## config.mk

```make
export PLATFORM = asap7
export DESIGN_NAME = mem_request_ctrl
export DESIGN_NICKNAME = d
export VERILOG_FILES = /design/src/rtl/mem_request_ctrl.sv
export SDC_FILE = /design/constraint.sdc
export NUM_CORES = 1
export LEC_CHECK = 0
export ABC_CLOCK_PERIOD_IN_PS = 384
export BUFFER_PORTS_ARGS = -buffer_cell BUFx3_ASAP7_75t_R
export CAP_MARGIN = 30
export CORE_MARGIN = 1.5
export CORE_UTILIZATION = 40
export CORNER = BC
export CTS_CLUSTER_SIZE = 28
export DETAILED_ROUTE_END_ITERATION = 8
export SKIP_CTS_REPAIR_TIMING = 1
export SYNTH_ARGS = -nofsm -noshare
export SYNTH_HDL_FRONTEND = slang
export SYNTH_SLANG_ARGS = --single-unit
export TNS_END_PERCENT = 5
```

## constraint.sdc

```tcl
# times in ps, capacitances in fF
create_clock -name CLK -period 384 [get_ports CLK]
set_input_delay 38.4 -clock CLK [delete_from_list [all_inputs] [get_ports CLK]]
set_output_delay 38.4 -clock CLK [all_outputs]
set_load 1 [all_outputs]
```

## src/rtl/mem_request_ctrl.sv

```systemverilog
// Memory request sequencer between the control unit and the cache interface.
// Holds data requests until dhit, formats sub-word lanes, and latches halt/error.
module mem_request_ctrl #(
    parameter int WORD_W   = 32,
    parameter int ADDR_W   = 32,
    parameter int MAX_WAIT = 255
) (
    input  logic                  CLK,
    input  logic                  RST,
    input  logic                  ihit,
    input  logic                  dhit,
    input  logic                  dread,
    input  logic                  dwrite,
    input  logic                  halt,
    input  logic [1:0]            size,
    input  logic                  lsigned,
    input  logic [ADDR_W-1:0]     addr,
    input  logic [WORD_W-1:0]     wdata,
    input  logic [WORD_W-1:0]     dmemload,
    output logic                  imemREN,
    output logic                  dmemREN,
    output logic                  dmemWEN,
    output logic [ADDR_W-1:0]     dmemaddr,
    output logic [WORD_W-1:0]     dmemstore,
    output logic [WORD_W/8-1:0]   dmembe,
    output logic [WORD_W-1:0]     ldata,
    output logic                  ld_valid,
    output logic                  pc_en,
    output logic                  halted,
    output logic                  err,
    output logic [1:0]            err_code
);
    localparam int BYTES = WORD_W / 8;
    localparam int OFS_W = $clog2(BYTES);
    localparam int CNT_W = $clog2(MAX_WAIT);

    typedef enum logic [2:0] {IDLE, DREQ, DONE, HALT, ERR} state_t;

    state_t              state_q, state_d;
    logic [CNT_W-1:0]    cnt_q, cnt_d;
    logic [1:0]          errc_q, errc_d;
    logic [ADDR_W-1:0]   addr_q;
    logic [WORD_W-1:0]   wdata_q;
    logic [1:0]          size_q;
    logic                signed_q;
    logic                wr_q;
    logic [WORD_W-1:0]   ldata_q;
    logic                latch_en, cap_en, misaligned;

    logic [OFS_W-1:0]    ofs;
    logic [OFS_W+2:0]    sh;
    logic [WORD_W-1:0]   st_byte, st_half, st_fmt, ld_shift, ld_fmt;
    logic [BYTES-1:0]    be_byte, be_half, be_fmt;

    assign misaligned = (size == 2'd3) ||
                        (size == 2'd0 && addr[OFS_W-1:0] != '0) ||
                        (size == 2'd2 && addr[0]);

    // Big-endian lanes: byte offset 0 lives in the most significant byte.
    assign ofs      = addr_q[OFS_W-1:0];
    assign sh       = {ofs, 3'b000};
    assign st_byte  = {wdata_q[7:0],  {(WORD_W-8){1'b0}}}  >> sh;
    assign st_half  = {wdata_q[15:0], {(WORD_W-16){1'b0}}} >> sh;
    assign be_byte  = {1'b1,  {(BYTES-1){1'b0}}} >> ofs;
    assign be_half  = {2'b11, {(BYTES-2){1'b0}}} >> ofs;
    assign ld_shift = dmemload << sh;

    always_comb begin
        st_fmt = wdata_q;
        be_fmt = '1;
        ld_fmt = dmemload;
        case (size_q)
            2'd1: begin
                st_fmt = st_byte;
                be_fmt = be_byte;
                ld_fmt = {{(WORD_W-8){signed_q & ld_shift[WORD_W-1]}}, ld_shift[WORD_W-1 -: 8]};
            end
            2'd2: begin
                st_fmt = st_half;
                be_fmt = be_half;
                ld_fmt = {{(WORD_W-16){signed_q & ld_shift[WORD_W-1]}}, ld_shift[WORD_W-1 -: 16]};
            end
            default: ;
        endcase
    end

    always_comb begin
        state_d   = state_q;
        cnt_d     = cnt_q;
        errc_d    = errc_q;
        latch_en  = 1'b0;
        cap_en    = 1'b0;
        imemREN   = 1'b0;
        dmemREN   = 1'b0;
        dmemWEN   = 1'b0;
        dmemaddr  = '0;
        dmemstore = '0;
        dmembe    = '0;
        pc_en     = 1'b0;
        ld_valid  = 1'b0;
        case (state_q)
            IDLE: begin
                imemREN = 1'b1;
                pc_en   = ihit & ~dread & ~dwrite & ~halt;
                if (ihit) begin
                    if (halt) begin
                        state_d = HALT;
                    end else if (dread | dwrite) begin
                        if (misaligned) begin
                            state_d = ERR;
                            errc_d  = 2'd1;
                        end else begin
                            state_d  = DREQ;
                            latch_en = 1'b1;
                            cnt_d    = '0;
                        end
                    end
                end
            end
            DREQ: begin
                dmemREN   = ~wr_q;
                dmemWEN   = wr_q;
                dmemaddr  = {addr_q[ADDR_W-1:OFS_W], {OFS_W{1'b0}}};
                dmemstore = wr_q ? st_fmt : '0;
                dmembe    = be_fmt;
                // A hit on the last allowed cycle still completes the access.
                if (dhit) begin
                    state_d = DONE;
                    cap_en  = ~wr_q;
                end else if (cnt_q == CNT_W'(MAX_WAIT - 1)) begin
                    state_d = ERR;
                    errc_d  = 2'd2;
                end else begin
                    cnt_d = cnt_q + 1'b1;
                end
            end
            DONE: begin
                pc_en    = 1'b1;
                ld_valid = ~wr_q;
                state_d  = IDLE;
                cnt_d    = '0;
            end
            HALT, ERR: ;
            default: state_d = IDLE;
        endcase
    end

    always_ff @(posedge CLK) begin
        if (RST) begin
            state_q  <= IDLE;
            cnt_q    <= '0;
            errc_q   <= '0;
            addr_q   <= '0;
            wdata_q  <= '0;
            size_q   <= '0;
            signed_q <= 1'b0;
            wr_q     <= 1'b0;
            ldata_q  <= '0;
        end else begin
            state_q <= state_d;
            cnt_q   <= cnt_d;
            errc_q  <= errc_d;
            if (latch_en) begin
                addr_q   <= addr;
                wdata_q  <= wdata;
                size_q   <= size;
                signed_q <= lsigned;
                wr_q     <= dwrite;
            end
            if (cap_en) ldata_q <= ld_fmt;
        end
    end

    assign ldata    = ldata_q;
    assign halted   = (state_q == HALT);
    assign err      = (state_q == ERR);
    assign err_code = errc_q;

endmodule
```

== Word-level counts from Yosys, hierarchy flattened ==
Index checks and enable logic that the tools add are counted.
Word-level totals
  register bits after elaboration: 113
  bits in latches: 0
  memory bits (writable): 0
  ROM bits: 0
  input bits: 106
  output and inout bits: 109
  logic and storage cells: 97
  memories kept: 0
Operators by class
  add/sub/neg operators: 1
  multipliers: 0
  divide/modulo/power cells: 0
  order comparisons: 0
  equality and inequality tests: 19
  shift-type cells: 5
  mux-type cells: 40
  bitwise gates (word level): 10
  reduce and logical (&&, ||, !) cells: 13
Operator list (number)
  32-bit case mux with 2 select lines: 2
  32-bit two-way mux: 3
  32-bit by 5-bit >> shifter with 32-bit output: 2
  8-bit two-way mux: 6
  32-bit by 5-bit << shifter with 32-bit output: 1
  8-bit case mux with 3 select lines: 1
  3-bit two-way mux: 6
  2-bit inequality test, second input constant: 8
  7-bit AND reduction: 2
  2-bit two-way mux: 6
  1-bit two-way mux: 11
  3-bit case mux with 3 select lines: 1
  8-bit by 1-bit adder with 8-bit output, second input constant: 1
  8-bit == test, second input constant: 1
  4-bit case mux with 2 select lines: 1
  4-bit by 2-bit >> shifter with 4-bit output, first input constant: 2
  2-bit == test, second input constant: 3
  3-bit by 2-bit == test with 1-bit output, second input constant: 2
  3-bit inequality test, second input constant: 2
  1-bit NOT: 5
  1-bit AND: 4
  4-bit two-way mux: 1
  2-bit case mux with 2 select lines: 1
  4-bit AND reduction: 1
  other kinds (12): 15

== Depth between registers and ports, before layout ==
Gate-level depths: netlist of the first run.
  word-level depth: 9
  gate-level depth with buffers: 9
  gate-level depth less buffers: 5

== Worst setup path before layout of the first run ==
Ideal clock, no wire load.
  kind: register to output
  start point: reg state_q[2]
  end point: out dmemstore[16]
  arrival: 182.3 ps
  data required time: 345.6 ps
  path slack: 163.3 ps
  stages on the path, launching flop included: 10
  buffers on the path: 4
  cell sequence: DFFHQNx1 -> BUFx4f -> INVx1 -> OR3x1 -> BUFx3 -> OR2x2 -> BUFx6f -> INVx3 -> BUFx3 -> AND2x2
Between the ends
  cells in the longest elaborated chain, start to end: 2
RTL lines
  from (decl): line 39  | state_t state_q, state_d;
  from (signal assigned): line 160  | state_q <= state_d;
  3-bit by 1-bit == test with 1-bit output: line 101  | case (state_q)
  32-bit two-way mux: line 101
  to (decl): line 24  | output logic [WORD_W-1:0] dmemstore,
Every way passes these cells.

== Worst setup path after layout of the first run ==
  start point: reg size_q[1]
  end point: out dmemstore[5]
Between the ends
  cells in the longest elaborated chain, start to end: 4
  elaborated cells between the ends (all ways): 5
  classes of those cells: eq/ne (2); mux (3)
RTL lines
  from (decl): line 44  | logic [1:0] size_q;
  from (signal assigned): line 166  | size_q <= size;
  2-bit == test / 2-bit by 1-bit == test with 1-bit output (equally long branches): line 72  | case (size_q)
  32-bit case mux with 2 select lines *: line 72
  32-bit two-way mux *: line 124  | dmemstore = wr_q ? st_fmt : '0;
  32-bit two-way mux *: line 101
Every way passes the cells marked *; elsewhere a longest branch is shown, timed or not.

==> impl_metrics.env, run 1 <==
export IMPL_status="completed"
export IMPL_firstDrtPassIters=4
export IMPL_p_leak_nw=86.4
export IMPL_port_buffers=212
export IMPL_chipHeight_um=19.2
export IMPL_synth_seq_area_share=0.316
export IMPL_dpl_cell_count=1095
export IMPL_grt_max_degree=80
export IMPL_synth_top_cell_area_share=0.316
export IMPL_critical_path_top_delay_family="XOR/XNOR gates"
export IMPL_fmax_ghz=2.93
export IMPL_die_w_um=19.2
export IMPL_path_class="reg2out"
export IMPL_critical_path_max_fanout=21
export IMPL_period_needed_ps=341
export IMPL_nNetsFinal=1186
export IMPL_syn_area_um2=104
export IMPL_grt_first_pass_wirelength_um=4340
export IMPL_stdcell_count=1211
export IMPL_reg2regPathDepth=5
export IMPL_relSlewSlack=0.427
export IMPL_finalSetupViolCount=0
export IMPL_routedWlPerCell_um=2.44
export IMPL_num_io_pins=215
export IMPL_start_util=0.407
export IMPL_drcViolationCount=0
export IMPL_synthCells=837
export IMPL_clockRootBuffer="BUFx4"
export IMPL_dp_hpwl_um=2090
export IMPL_yosysWarningCount=1
export IMPL_fill_cells=1367
export IMPL_diodes=0
export IMPL_crit_chain="BUFx3, XOR2x2, NAND2x1, OAI22x1, AND2x2, BUFx3"
export IMPL_routed_wl_um=2950
export IMPL_ant_nets=0
export IMPL_yosys_area_top_type="DFFHQNx1"
export IMPL_cp_data_required_time_ps=346
export IMPL_rsz0062_at_grt="no"
export IMPL_grt_pass1_vias=7926
export IMPL_worst_path_largest_cell_delay_ps=68
export IMPL_grt_overflow=0
export IMPL_ctsHtreeMaxLevel=4
export IMPL_cts_buffers_inserted=17
export IMPL_hold_path_class="in2reg"
export IMPL_cp_arrival_ps=302
export IMPL_ys_types=39
export IMPL_worstSkewPairLatency_ps=62
export IMPL_ys_seq_elements=113
export IMPL_r2r_slack_ps=128
export IMPL_clkSlewWorstSetupHoldPaths_ps=13
export IMPL_cts_tree="done"
export IMPL_vias_per_cell=7.41
export IMPL_critical_path_slowest_cell="XOR2x2"
export IMPL_clockBufferDepth=2
export IMPL_min_path_cells=3
export IMPL_maxCapViolCount=0
export IMPL_worst_setup_path_start_kind="flop"
export IMPL_final_common_cell="BUFx3"
export IMPL_die_area_um2=367
export IMPL_slew_violations=0
export IMPL_worstPathBufferInverterCount=2
export IMPL_cts_num_sinks=113
export IMPL_drive_gt1_frac=0.512
export IMPL_crit_top_cell="BUFx3"
export IMPL_mostFrequentLayoutCells="222 x BUFx3, 125 x NAND2x1, 113 x DFFHQNx1, 95 x OA211x2, 86 x INVx1"
export IMPL_vias=8969
export IMPL_timing_rr_start="state_q[0]"
export IMPL_worstHoldStart="dmemload[0]"
export IMPL_peakVddDrop_mv=5.77
export IMPL_end_kind="output pin"
export IMPL_hold_end="ldata[0]"
export IMPL_r2r_end="ldata[15]"
export IMPL_period_share=0.887
export IMPL_fp_row_count=59
export IMPL_drtIter0Drc=186
export IMPL_core_area_um2=256
export IMPL_final_setup_tns_ps=0
export IMPL_finalClockSkew_ps=3.59
export IMPL_worstMarginPinSlew_ps=183
export IMPL_grt_use_total=0.0932
export IMPL_place_congestion=0.567
export IMPL_yosys_top_cells_area="DFFHQNx1 32%, OA211x2 11%, NAND2x1 10%"
export IMPL_syn2layout_area_growth_pct=27.3
export IMPL_syn_area_per_cell_um2=0.125
export IMPL_hold_violations=0
export IMPL_power_density_mw_per_mm2=14000
-- per-stage QoR --
stage	total power [mW]	utilization	area (µm²)	setup WS, ps	hold slack (ps)
after global placement	1.24	0.470	120	110	42.2
after CTS	1.85	0.495	127	42.7	-7.52
after detailed placement	1.24	0.470	120	109	41.7
final	1.86	0.518	133	43.3	4.02
after floorplan	1.11	-	104	163	40.7
after global routing	1.91	0.518	133	31.7	1.35
-- how the worst max path moves through the flow --
stage               slack, ps  depth (start not counted)        from            end
floorplan                 163                          9  state_q[2]  dmemstore[16]
CTS                        43                          6   size_q[1]   dmemstore[6]
finish                     43                          6   size_q[1]   dmemstore[5]
global route               32                          6   size_q[1]   dmemstore[7]
detailed placement        109                          6   size_q[1]   dmemstore[6]
global placement          110                          6   size_q[1]   dmemstore[4]
-- routing by layer --
layer | wire length (µm) | track usage | vias to the layer above | part of all wire
M7 | 0 | 0 | - | 0
M6 | 0 | 0 | 0 | 0
M5 | 87 | 0.0249 | 0 | 0.029
M4 | 309 | 0.0531 | 116 | 0.10
M3 | 1370 | 0.173 | 583 | 0.47
M2 | 1180 | 0.207 | 4840 | 0.40
M1 | - | - | 3430 | -
-- report_power, final --
part / total, mW / switching (mW) / internal [mW]
logic: 0.631 / 0.321 / 0.310
clock network: 0.614 / 0.233 / 0.381
registers: 0.613 / 0.0604 / 0.552
-- registers in the layout, indices dropped and copies added (netlist names) --
register,cells
state_q,3
signed_q,1
wdata_q,32
addr_q,32
ldata,32
wr_q,1
err_code,2
size_q,2
cnt_q,8
-- cell usage after synthesis --
library cell    n
INVx5           1
OR2x2          13
OR3x1          17
OR5x1           4
OAI21x1         1
XNOR2x2         1
BUFx4f          1
AO221x1         2
OAI22x1        17
AOI221x1       24
INVx1          86
OA221x2         1
OA31x2         10
NOR2x1         39
XOR2x2          1
BUFx3          18
AO21x1         29
AO22x2          1
NOR3x1          3
AO211x2         2
AO32x1         23
INVx3           1
BUFx6f          7
AOI21x1         5
BUFx2          59
DFFHQNx1      113
NAND2x1       125
AND2x4          1
AOI211x1       10
AND4x1          4
OA21x2         40
OA22x2          8
OR4x1          18
TIELOx1         1
AND3x1         10
BUFx12f         1
OA211x2        95
AND2x2         44
AOI22x1         1
-- layout make-up --
class                      count  area (µm²)  area share
clock buffer                  22        4.91      0.0370
sequential                   113        33.0       0.248
timing repair buffer         309        26.0       0.195
clock inverter                10        1.40      0.0105
tap                          118        3.44      0.0259
multi-input combinational    549        60.2       0.453
inverter                      88        3.94      0.0296
tie                            2      0.0875    0.000658
-- logic make-up (layout without fill, tap and decap cells) --
logic type             after synthesis  count (layout)  synth area share
flip-flops                         113             113             0.316
XOR/XNOR                             2               2           0.00307
buffers and inverters              174             429             0.107
AND/OR/NAND/NOR                    278             278             0.240
AO/OA/AOI/OAI                      269             269             0.334
other                                1               2          0.000419
-- worst min-delay path, stage by stage --
cell and delay (ps):
BUFx3 10, AO32x1 13, OA21x2 16
(Power assumes the default switching activity.)
==> run 2: changes to the inputs <==
--- a/config.mk
+++ b/config.mk
@@ -9,10 +9,11 @@
 export BUFFER_PORTS_ARGS = -buffer_cell BUFx3_ASAP7_75t_R
 export CAP_MARGIN = 30
 export CORE_MARGIN = 1.5
-export CORE_UTILIZATION = 40
+export CORE_UTILIZATION = 52
 export CORNER = BC
 export CTS_CLUSTER_SIZE = 28
 export DETAILED_ROUTE_END_ITERATION = 8
+export PLACE_DENSITY = 0.86
 export SKIP_CTS_REPAIR_TIMING = 1
 export SYNTH_ARGS = -nofsm -noshare
 export SYNTH_HDL_FRONTEND = slang
==> impl_metrics.env, run 2 (synthesis results as in run 1) <==
export IMPL_path_class="reg2out"
export IMPL_p_seq_frac=0.341
export IMPL_core_area_um2=199
export IMPL_drtIter0Drc=236
export IMPL_timing_rr_start="state_q[2]"
export IMPL_rsz0062_at_grt="no"
export IMPL_switching_share=0.336
export IMPL_hold_violations=0
export IMPL_crit_chain="XOR2x2, NAND2x1, OAI22x1, AND2x2, BUFx3"
export IMPL_nNetsFinal=1187
export IMPL_die_area_um2=295
export IMPL_clockBufferDepth=2
export IMPL_period_needed_ps=367
export IMPL_relSlewSlack=0.452
export IMPL_critical_path_top_delay_family="flip-flops"
export IMPL_place_congestion=0.588
export IMPL_ctsHtreeMaxLevel=4
export IMPL_worstPathBufferInverterCount=1
export IMPL_cp_num_cells=5
export IMPL_grt_pass1_vias=7819
export IMPL_peakVddDrop_mv=4.10
export IMPL_maxCapViolCount=0
export IMPL_pre_cts_ws_ps=82.6
export IMPL_worst_path_largest_cell_delay_ps=81
export IMPL_hold_end="ldata[2]"
export IMPL_setup_slack_ps=17.1
export IMPL_combPwrFrac=0.344
export IMPL_postLayoutCoreUtil=0.664
export IMPL_m4WireLength_um=373
export IMPL_slew_violations=0
export IMPL_drcViolationCount=0
export IMPL_cts_tree="done"
export IMPL_mostFrequentLayoutCells="225 x BUFx3, 125 x NAND2x1, 113 x DFFHQNx1, 95 x OA211x2, 86 x INVx1"
export IMPL_dp_hpwl_um=1980
export IMPL_hold_path_class="in2reg"
export IMPL_finalSetupViolCount=0
export IMPL_min_path_cells=3
export IMPL_worst_setup_path_start_kind="flop"
export IMPL_fmax_ghz=2.73
export IMPL_cts_buffers_inserted=17
export IMPL_num_io_pins=215
export IMPL_syn2layout_area_growth_pct=26.3
export IMPL_switching_power_uw=610
export IMPL_die_w_um=17.2
export IMPL_drive_gt1_frac=0.513
export IMPL_drt_m2_wl_um=1020
export IMPL_end_kind="output pin"
export IMPL_vias_per_cell=7.52
export IMPL_period_share=0.956
export IMPL_reg2regPathDepth=6
export IMPL_status="completed"
export IMPL_r2r_end="wdata_q[2]"
export IMPL_final_setup_tns_ps=0
export IMPL_wl_m3_um=1310
export IMPL_chipHeight_um=17.2
export IMPL_grt_use_total=0.106
export IMPL_critical_path_slowest_cell="DFFHQNx1"
export IMPL_fp_row_count=52
export IMPL_diodes=0
export IMPL_power_density_mw_per_mm2=13800
export IMPL_p_int_mw=1.20
export IMPL_cp_data_required_time_ps=346
export IMPL_firstDrtPassIters=4
export IMPL_ant_nets=0
export IMPL_cp_arrival_ps=329
export IMPL_clkSlewWorstSetupHoldPaths_ps=11
export IMPL_pwr_share_clk=0.315
export IMPL_port_buffers=212
export IMPL_cts_num_sinks=113
export IMPL_r2r_slack_ps=115
export IMPL_clockRootBuffer="BUFx4"
export IMPL_vias=9007
export IMPL_grt_max_degree=63
export IMPL_routedWlPerCell_um=2.35
export IMPL_worstSkewPairLatency_ps=61
export IMPL_p_leak_nw=85.8
export IMPL_start_util=0.526
export IMPL_grt_first_pass_wirelength_um=4090
export IMPL_worstHoldStart="dmemload[2]"
export IMPL_worstMarginPinSlew_ps=175
export IMPL_grt_overflow=0
export IMPL_critical_path_max_fanout=22
export IMPL_finalClockSkew_ps=3.75
export IMPL_final_common_cell="BUFx3"
export IMPL_routed_wl_um=2810
[run 2: per-layer routing]
layer	up-vias	global-route usage
M4	129	0.0664
M5	2	0.0309
M3	718	0.194
M7	-	0
M6	0	0
M1	3432	-
M2	4726	0.230
[run 2: area by class of cell]
class,count,area (µm²)
inverters,88,3.94
clock buffers,20,4.36
flip-flops and latches,113,33.0
tie cells,2,0.0875
fillers,947,66.8
clock inverters,12,1.34
multi-input cells,549,60.2
repair buffers,310,26.0
well taps,104,3.03
[run 2: worst max-delay path by stage]
stage                           from       endpoint  slack [ps]
after global placement     size_q[1]   dmemstore[0]          86
after floorplan           state_q[2]  dmemstore[16]         163
after CTS                  size_q[1]   dmemstore[7]          18
after detailed placement   size_q[1]   dmemstore[7]          83
after global routing       size_q[1]   dmemstore[7]           3
final                      size_q[1]   dmemstore[3]          17
[run 2: worst reg2reg max path, delay by kind of cell, from the launching register on]
kind,cells,stage delay [ps]
AO/OA/AOI/OAI,2,75
buffers and inverters,2,81
flip-flops,1,58
AND/OR/NAND/NOR,2,47
[run 2: power groups by stage]
stage	registers, mW	clock network [mW]	logic [mW]
global placement	0.630	0	0.596
floorplan	0.603	0	0.511
global route	0.621	0.590	0.650
finish	0.619	0.570	0.625
CTS	0.617	0.572	0.602
detailed placement	0.631	0	0.600
[run 2: through the flow]
step / power, mW / std cells / hold WS (ps) / cell area (µm²)
after global routing: 1.86 / 1198 / 2.30 / 132
after CTS: 1.79 / 1114 / -6.01 / 126
final: 1.81 / 1198 / 5.83 / 132
after global placement: 1.23 / 1082 / 42.2 / 120
after detailed placement: 1.23 / 1082 / 42.3 / 120
after floorplan: 1.11 / 838 / 40.7 / 104
==> run 3: changes to the inputs <==
--- a/config.mk
+++ b/config.mk
@@ -14,6 +14,7 @@
 export CTS_CLUSTER_SIZE = 28
 export DETAILED_ROUTE_END_ITERATION = 8
 export PLACE_DENSITY = 0.86
+export RECOVER_POWER = 25
 export SKIP_CTS_REPAIR_TIMING = 1
 export SYNTH_ARGS = -nofsm -noshare
 export SYNTH_HDL_FRONTEND = slang
==> impl_metrics.env, run 3 (synthesis results as in run 1) <==
export IMPL_m4WireLength_um=366
export IMPL_grt_pass1_vias=7819
export IMPL_port_buffers=212
export IMPL_fmax_ghz=2.71
export IMPL_end_kind="output pin"
export IMPL_power_density_mw_per_mm2=13700
export IMPL_cp_arrival_ps=330
export IMPL_cts_tree="done"
export IMPL_mostFrequentLayoutCells="188 x BUFx3, 125 x NAND2x1, 121 x BUFx2, 113 x DFFHQNx1, 95 x OA211x2"
export IMPL_peakVddDrop_mv=4.09
export IMPL_clkSlewWorstSetupHoldPaths_ps=11
export IMPL_drtIter0Drc=236
export IMPL_syn2layout_area_growth_pct=25.8
export IMPL_cts_num_sinks=113
export IMPL_drt_m2_wl_um=1020
export IMPL_grt_first_pass_wirelength_um=4090
export IMPL_routedWlPerCell_um=2.35
export IMPL_die_w_um=17.2
export IMPL_start_util=0.526
export IMPL_grt_use_total=0.106
export IMPL_chipHeight_um=17.2
export IMPL_path_class="reg2out"
export IMPL_grt_overflow=0
export IMPL_slew_violations=0
export IMPL_vias=9026
export IMPL_vias_per_cell=7.53
export IMPL_hold_path_class="in2reg"
export IMPL_p_seq_frac=0.344
export IMPL_stdcell_count=1198
export IMPL_fp_row_count=52
export IMPL_clockBufferDepth=2
export IMPL_ant_nets=0
export IMPL_clockRootBuffer="BUFx4"
export IMPL_maxCapViolCount=0
export IMPL_p_leak_nw=84.6
export IMPL_final_setup_tns_ps=0
export IMPL_ctsHtreeMaxLevel=4
export IMPL_cp_data_required_time_ps=346
export IMPL_worstMarginPinSlew_ps=175
export IMPL_pwr_share_clk=0.317
export IMPL_drive_gt1_frac=0.512
export IMPL_final_common_cell="BUFx3"
export IMPL_crit_chain="XOR2x2, NAND2x1, OAI22x1, AND2x2, BUFx3"
export IMPL_p_int_mw=1.19
export IMPL_num_io_pins=215
export IMPL_setup_slack_ps=15.3
export IMPL_combPwrFrac=0.339
export IMPL_period_needed_ps=369
export IMPL_firstDrtPassIters=4
export IMPL_hold_violations=0
export IMPL_nNetsFinal=1187
export IMPL_relSlewSlack=0.453
export IMPL_cts_buffers_inserted=17
export IMPL_core_area_um2=199
export IMPL_worst_path_largest_cell_delay_ps=82
export IMPL_status="completed"
export IMPL_critical_path_slowest_cell="DFFHQNx1"
export IMPL_dp_hpwl_um=1980
export IMPL_worst_setup_path_start_kind="flop"
export IMPL_drcViolationCount=0
export IMPL_diodes=0
export IMPL_rsz0062_at_grt="no"
export IMPL_worstSkewPairLatency_ps=61
export IMPL_pre_cts_ws_ps=82.6
export IMPL_switching_power_uw=608
export IMPL_die_area_um2=295
export IMPL_finalSetupViolCount=0
export IMPL_switching_share=0.338
export IMPL_finalClockSkew_ps=3.62
export IMPL_grt_max_degree=63
export IMPL_dpl_cell_count=1082
export IMPL_period_share=0.960
export IMPL_place_congestion=0.588
export IMPL_routed_wl_um=2820
export IMPL_wl_m3_um=1310
export IMPL_critical_path_max_fanout=22
run 3: cell types whose count changed in the layout (fill, tap and decap cells not counted):
cell / previous run / this run
BUFx2: 84 / 121
BUFx3: 225 / 188
AO22x1: 0 / 1
AO22x2: 1 / 0
run 3: routing by layer:
| metal | global-route usage | part of all wire | up-vias |
|---|---|---|---|
| M4 | 0.0664 | 0.13 | 129 |
| M6 | 0 | 0.00035 | 0 |
| M7 | 0 | 0 | - |
| M2 | 0.230 | 0.36 | 4755 |
| M5 | 0.0309 | 0.040 | 2 |
| M3 | 0.194 | 0.47 | 708 |
| M1 | - | - | 3432 |
run 3: final cells by class:
| cell class | instances | area, µm² |
|---|---|---|
| Fill cell | 973 | 67.3 |
| Multi-Input combinational cell | 549 | 60.2 |
| Sequential cell | 113 | 33.0 |
| Timing Repair Buffer | 310 | 25.4 |
| Clock buffer | 20 | 4.36 |
| Inverter | 88 | 3.94 |
| Tap cell | 104 | 3.03 |
| Clock inverter | 12 | 1.34 |
| Tie cell | 2 | 0.0875 |
run 3: power by group through the flow:
stage	Sequential, mW	Combinational [mW]	Clock (mW)
2_1_floorplan	0.603	0.511	0
3_3_place_gp	0.630	0.596	0
3_5_place_dp	0.631	0.600	0
4_1_cts	0.617	0.602	0.572
5_1_grt	0.621	0.635	0.590
6_report	0.618	0.611	0.570
run 3: through the flow:
stage	hold WS (ps)	power, mW	utilization	area, µm²
6_report	5.89	1.80	0.661	131
5_1_grt	2.30	1.85	0.661	131
4_1_cts	-6.01	1.79	0.633	126
3_5_place_dp	42.3	1.23	0.604	120
3_3_place_gp	42.2	1.23	0.604	120
2_1_floorplan	40.7	1.11	-	104
run 3: path summary, 6_finish.rpt:
check                 end  slack [ps]         from  cells after the start
max          dmemstore[2]          15    size_q[1]                      5
min              ldata[0]           6  dmemload[0]                      3
max reg2reg    wdata_q[9]         115   state_q[0]                      6
min reg2reg     ldata[30]          43    ldata[30]                      1
run 3: critical path: cells and delay by family (launching register included):
kind | cells | cell delay, ps
buffers and inverters | 1 | 12
AOI/OAI and AO/OA | 1 | 22
and+or+nand+nor | 2 | 69
xor gates and xnor gates | 1 | 79
DFF | 1 | 82
